===== src/rtl/fifo_rd_stream_pkg.sv =====
// Shared helpers for the FIFO read-side stream adapter.
package fifo_rd_stream_pkg;

  // Bit width of the beat counter; never less than one bit.
  function automatic int cnt_width(input int n);
    int w;
    w = 1;
    while ((1 << w) < n) w++;
    return w;
  endfunction

endpackage


===== src/rtl/stream_buf2.sv =====
// Two-entry FIFO of {data, last} entries; clear has priority over push/pop.
module stream_buf2
  import fifo_rd_stream_pkg::*;
#(
  parameter int WIDTH = 32
) (
  input  logic             clk,
  input  logic             rst_n,
  input  logic             clear,
  input  logic             push,
  input  logic [WIDTH-1:0] push_data,
  input  logic             push_last,
  input  logic             pop,
  output logic [1:0]       occ,
  output logic [WIDTH-1:0] head_data,
  output logic             head_last
);

  typedef struct packed {
    logic [WIDTH-1:0] data;
    logic             last;
  } entry_t;

  entry_t     mem_q [2];
  entry_t     mem_d [2];
  logic       rd_ptr_q, rd_ptr_d;
  logic       wr_ptr_q, wr_ptr_d;
  logic [1:0] occ_q, occ_d;

  always_comb begin
    mem_d    = mem_q;
    rd_ptr_d = rd_ptr_q;
    wr_ptr_d = wr_ptr_q;
    occ_d    = occ_q;
    if (clear) begin
      rd_ptr_d = 1'b0;
      wr_ptr_d = 1'b0;
      occ_d    = 2'd0;
    end else begin
      if (push) begin
        mem_d[wr_ptr_q] = '{data: push_data, last: push_last};
        wr_ptr_d        = ~wr_ptr_q;
      end
      if (pop) rd_ptr_d = ~rd_ptr_q;
      occ_d = occ_q + {1'b0, push} - {1'b0, pop};
    end
  end

  always_ff @(posedge clk or negedge rst_n) begin
    if (!rst_n) begin
      for (int i = 0; i < 2; i++) mem_q[i] <= '0;
      rd_ptr_q <= 1'b0;
      wr_ptr_q <= 1'b0;
      occ_q    <= 2'd0;
    end else begin
      mem_q    <= mem_d;
      rd_ptr_q <= rd_ptr_d;
      wr_ptr_q <= wr_ptr_d;
      occ_q    <= occ_d;
    end
  end

  assign occ       = occ_q;
  assign head_data = mem_q[rd_ptr_q].data;
  assign head_last = mem_q[rd_ptr_q].last;

  a_no_overflow: assert property (@(posedge clk) disable iff (!rst_n)
    !(push && !pop && !clear && occ_q == 2'd2));
  a_no_underflow: assert property (@(posedge clk) disable iff (!rst_n)
    !(pop && !clear && occ_q == 2'd0));

endmodule


===== src/rtl/fifo_rd_stream.sv =====
// Drains a registered-read FIFO into a valid/ready stream with a 2-entry
// prefetch buffer, per-burst m_last tagging and synchronous flush.
module fifo_rd_stream
  import fifo_rd_stream_pkg::*;
#(
  parameter int WIDTH     = 32,
  parameter int BURST_LEN = 4
) (
  input  logic             clk,
  input  logic             rst_n,
  input  logic [WIDTH-1:0] fifo_rdata,
  input  logic             fifo_rempty,
  output logic             fifo_rinc,
  input  logic             flush,
  output logic [WIDTH-1:0] m_data,
  output logic             m_valid,
  input  logic             m_ready,
  output logic             m_last
);

  localparam int            CW      = cnt_width(BURST_LEN);
  localparam logic [CW-1:0] CNT_MAX = CW'(BURST_LEN - 1);

  logic          inflight_q, inflight_d;
  logic [CW-1:0] cnt_q, cnt_d;
  logic [1:0]    occ;
  logic          pop;
  logic          arrive;

  assign m_valid = (occ != 2'd0);
  assign pop     = m_valid && m_ready;
  // The word landing during a flush belongs to the discarded stream.
  assign arrive  = inflight_q && !flush;

  always_comb begin
    // Space check counts this cycle's pop, so the buffer streams at full rate.
    fifo_rinc  = rst_n && !fifo_rempty && !flush &&
                 (({1'b0, occ} + {2'b00, inflight_q}) < (3'd2 + {2'b00, pop}));
    inflight_d = fifo_rinc;
    cnt_d      = cnt_q;
    if (flush) begin
      cnt_d = '0;
    end else if (arrive) begin
      cnt_d = (cnt_q == CNT_MAX) ? '0 : cnt_q + CW'(1);
    end
  end

  always_ff @(posedge clk or negedge rst_n) begin
    if (!rst_n) begin
      inflight_q <= 1'b0;
      cnt_q      <= '0;
    end else begin
      inflight_q <= inflight_d;
      cnt_q      <= cnt_d;
    end
  end

  // Last is decided at load time since loads and beats share one order.
  stream_buf2 #(.WIDTH(WIDTH)) u_buf (
    .clk       (clk),
    .rst_n     (rst_n),
    .clear     (flush),
    .push      (arrive),
    .push_data (fifo_rdata),
    .push_last (cnt_q == CNT_MAX),
    .pop       (pop),
    .occ       (occ),
    .head_data (m_data),
    .head_last (m_last)
  );

endmodule


===== config.mk =====
export PLATFORM = asap7
export DESIGN_NAME = fifo_rd_stream
export DESIGN_NICKNAME = d
export VERILOG_FILES = /design/src/rtl/fifo_rd_stream_pkg.sv /design/src/rtl/stream_buf2.sv /design/src/rtl/fifo_rd_stream.sv
export SDC_FILE = /design/constraint.sdc
export NUM_CORES = 1
export LEC_CHECK = 0
export BUFFER_PORTS_ARGS = -buffer_cell BUFx2_ASAP7_75t_R
export CAP_MARGIN = 10
export CELL_PAD_IN_SITES_DETAIL_PLACEMENT = 2
export CELL_PAD_IN_SITES_GLOBAL_PLACEMENT = 2
export CORE_ASPECT_RATIO = 2
export CORE_UTILIZATION = 34
export CORNER = TC
export CTS_CLUSTER_DIAMETER = 5
export DETAILED_ROUTE_END_ITERATION = 6
export HOLD_SLACK_MARGIN = 3.0
export MAX_ROUTING_LAYER = M5
export PLACE_DENSITY = 0.85
export SYNTH_ARGS = -nofsm -noshare
export SYNTH_HDL_FRONTEND = slang
export SYNTH_SLANG_ARGS = --single-unit
export TNS_END_PERCENT = 5

===== constraint.sdc =====
# times in ps, capacitances in fF
create_clock -name clk -period 210 [get_ports clk]
set_input_delay 31.5 -clock clk [delete_from_list [all_inputs] [get_ports clk]]
set_output_delay 31.5 -clock clk [all_outputs]
set_load 1 [all_outputs]

==> impl_metrics.ini <==
[outcome]
status = finished, violations left
violations = setup timing

[logic_synthesis]
yosys_warnings = 1
synth_compound_area_share_pct = 19.6
syn-cell-area_um2 = 54.4
synth_xor_area_share_pct = 0.590
synth.avg_cell_area_um2 = 0.140
ys_ff_latch = 73
synth_cell_types = 27
synthSimpleGateAreaFrac_pct = 18.5
synthArstFlopShare_pct = 100
synth_comb_area_leader = compound AO/OA/AOI/OAI gates
ys.flop_type = DFFASRHQNx1
synthAdderAreaFrac_pct = 0
syn_inst = 387
yosysSeqAreaShare_pct = 50.9

[finish]
final_cell_mix = BUFx2 (102), DFFASRHQNx1 (73), TIEHIx1 (73), INVx1 (62), AO21x1 (41)
nFillCells = 1044
nets = 630
syn2layout_area_growth_pct = 36.2
finalNonFillerCells = 727
layout_commonest_cell = BUFx2
drive_gt1_share_pct = 46.1
antenna_cells = 0
fin_util_pct = 47.3

[routing]
viasPerCell = 5.69
firstDrtPassIters = 3
ant_nets = 0
wirelength_um = 1470
vias = 4139
wl_per_cell_um = 2.02
drc = 0
drtIter0Drc = 60

[worst_hold_path]
hold_start = fifo_rdata[1]
holdPathStages = 3
hold_path.class = primary input to flop
whs_endpoint = u_buf.mem_q[2]$_DFFE_PN0P_

[cts]
htreeDepth = 3
cts_buffer_depth = 2
cts_sinks = 73
clk_pin_slew_worst_paths_ps = 23
cts_buffers = 9
root_buffer = BUFx4
clkLatencyLatePin_ps = 63
cts_tree = done

[setup_path]
cp_slowest_cell = DFFASRHQNx1
crit_type = flop to primary output
crit_path_end_kind = primary output
cp_top_family = buffers and inverters
reg2reg_slack_ps = -23
r2r_cells = 5
cp-start-kind = flop
critPathMaxFanout = 8
crit_arrival_ps = 244
path_cells = BUFx6f -> INVx5 -> BUFx12f -> NAND2x2 -> OA21x2 -> BUFx3
crit_buf_inv = 4
r2r-end = u_buf.mem_q[29]$_DFFE_PN0P_
cp.required_ps = 179
r2r_start = inflight_q$_DFF_PN0_
worst-path-stages = 6
cpPeakStageDelay_ps = 61

[timing]
clock.fmax_mhz = 3630
slew_violations = 0
setup_viol = 77
maxSlewHeadroom_pct = 57.5
finalCritPeriodShare_pct = 131
fin_tns_setup_ps = -2713
max_slew.worst_pin.slew_ps = 136
fin_ws_ps = -65.7
skew_ps = 3.94
min_period_ps = 276
rsz0062_at_grt = true
whs_ps = 5.70
hold_violations = 0

[placed_design]
hpwl_um = 1010
dp_slack_ps = -6.46
port_buffers = 71
routabilityCongestion = 0.556
place_inst = 663

[job]
cap_violations = 0

[floorplanning]
start_util_pct = 34.8
die_h_um = 19.9
rows = 65
io-pin-count = 72
fp.dieW_um = 10.9
coreArea_um2 = 156
die-area_um2 = 217

[pwr]
vdd_drop_max_v = 0.00383
p_leak_nw = 57.1
power_density_nw_per_um2 = 15400

[global_route]
overflow = 0
grt_pass1_wl_um = 2270
track_usage_pct = 11.0
grt_max_degree = 74
grt_pass1_vias = 4409
-- per-stage QoR --
stage          instance area [um^2]  total power (W)
2_1_floorplan                  57.5         0.000732
3_3_place_gp                   66.7         0.000830
3_5_place_dp                   66.7         0.000839
4_1_cts                        73.2          0.00114
5_1_grt                        74.0          0.00118
6_report                       74.0          0.00114
-- worst reg2reg max path, stage by stage (launching register included) --
cell and delay, ps:
DFFASRHQNx1 67, BUFx3 29, OR3x2 46, BUFx6f 32, NAND2x1 19, OA21x2 24
-- where the power goes --
group	internal, W	switching [W]	total, W
registers	0.000428	0.0000490	0.000477
clock network	0.000125	0.000149	0.000274
logic	0.000228	0.000159	0.000387
total	0.000780	0.000357	0.00114
-- what timing repair did --
item | in CTS | in global routing
gates resized for setup | 42 | 9
hold endpoints to repair | 64 | 8
hold buffers | 36 | 5
setup buffers | 3 | 0
endpoints found under the setup margin | 95 | 101
gates cloned | 4 | 1
pin swaps | 15 | 3
-- state kept, by name, indices dropped and copies added, names as in the netlist --
register,flops
cnt_q,2
u_buf.occ,2
u_buf.wr_ptr_q,1
u_buf.mem_q,66
u_buf.rd_ptr_q,1
inflight_q,1
-- logic make-up (layout without fill, tap and decap cells) --
group | after synthesis | after routing
xor+xnor | 2 | 2
flops | 73 | 73
simple gates | 113 | 113
compound gates | 109 | 109
other cells | 1 | 73
buf+inv | 89 | 227
-- routing by layer --
metal  wire, um  global-route usage [%]  up-vias
M7            0                       -        -
M6            0                       -        0
M5           63                    2.97        0
M4           67                    1.85       54
M3          874                    20.8      173
M1            -                       -     1564
M2          464                    14.6     2348
-- Yosys cell counts (all sizes together) (2+ instances only) --
cell | instances | area, um^2
NAND2 | 40 | 3.50
AOI21 | 3 | 0.350
OAI21 | 3 | 0.350
AND3 | 33 | 2.89
DFFASRHQN | 73 | 27.7
AND2 | 32 | 2.92
AO21 | 62 | 5.73
BUF | 25 | 2.78
OR3 | 3 | 0.277
OA211 | 2 | 0.233
INV | 64 | 2.81
NOR2 | 2 | 0.175
XOR2 | 2 | 0.321
OA21 | 38 | 3.88
-- worst max path at each step --
stage | end | slack, ps | start
after floorplan | u_buf.mem_q[0]$_DFFE_PN0P_ | -22 | u_buf.wr_ptr_q$_DFFE_PN0P_
after global placement | u_buf.mem_q[33]$_DFFE_PN0P_ | -3 | inflight_q$_DFF_PN0_
after detailed placement | u_buf.mem_q[65]$_DFFE_PN0P_ | -6 | u_buf.wr_ptr_q$_DFFE_PN0P_
after CTS | m_data[27] | -64 | u_buf.rd_ptr_q$_DFFE_PN0P_
after global routing | m_data[21] | -74 | u_buf.rd_ptr_q$_DFFE_PN0P_
final | m_data[27] | -66 | u_buf.rd_ptr_q$_DFFE_PN0P_
-- final cells by class --
cell class                 instances  area, um^2  area share (%)
clock inverter                     4       0.306           0.414
tie                               73        3.19            4.31
inverter                          64        2.89            3.90
clock buffer                      11        1.33            1.79
sequential                        73        27.7            37.4
tap                              130        3.79            5.12
timing repair buffer             148        13.0            17.6
multi-input combinational        224        21.8            29.5
(Power assumes the default switching activity.)
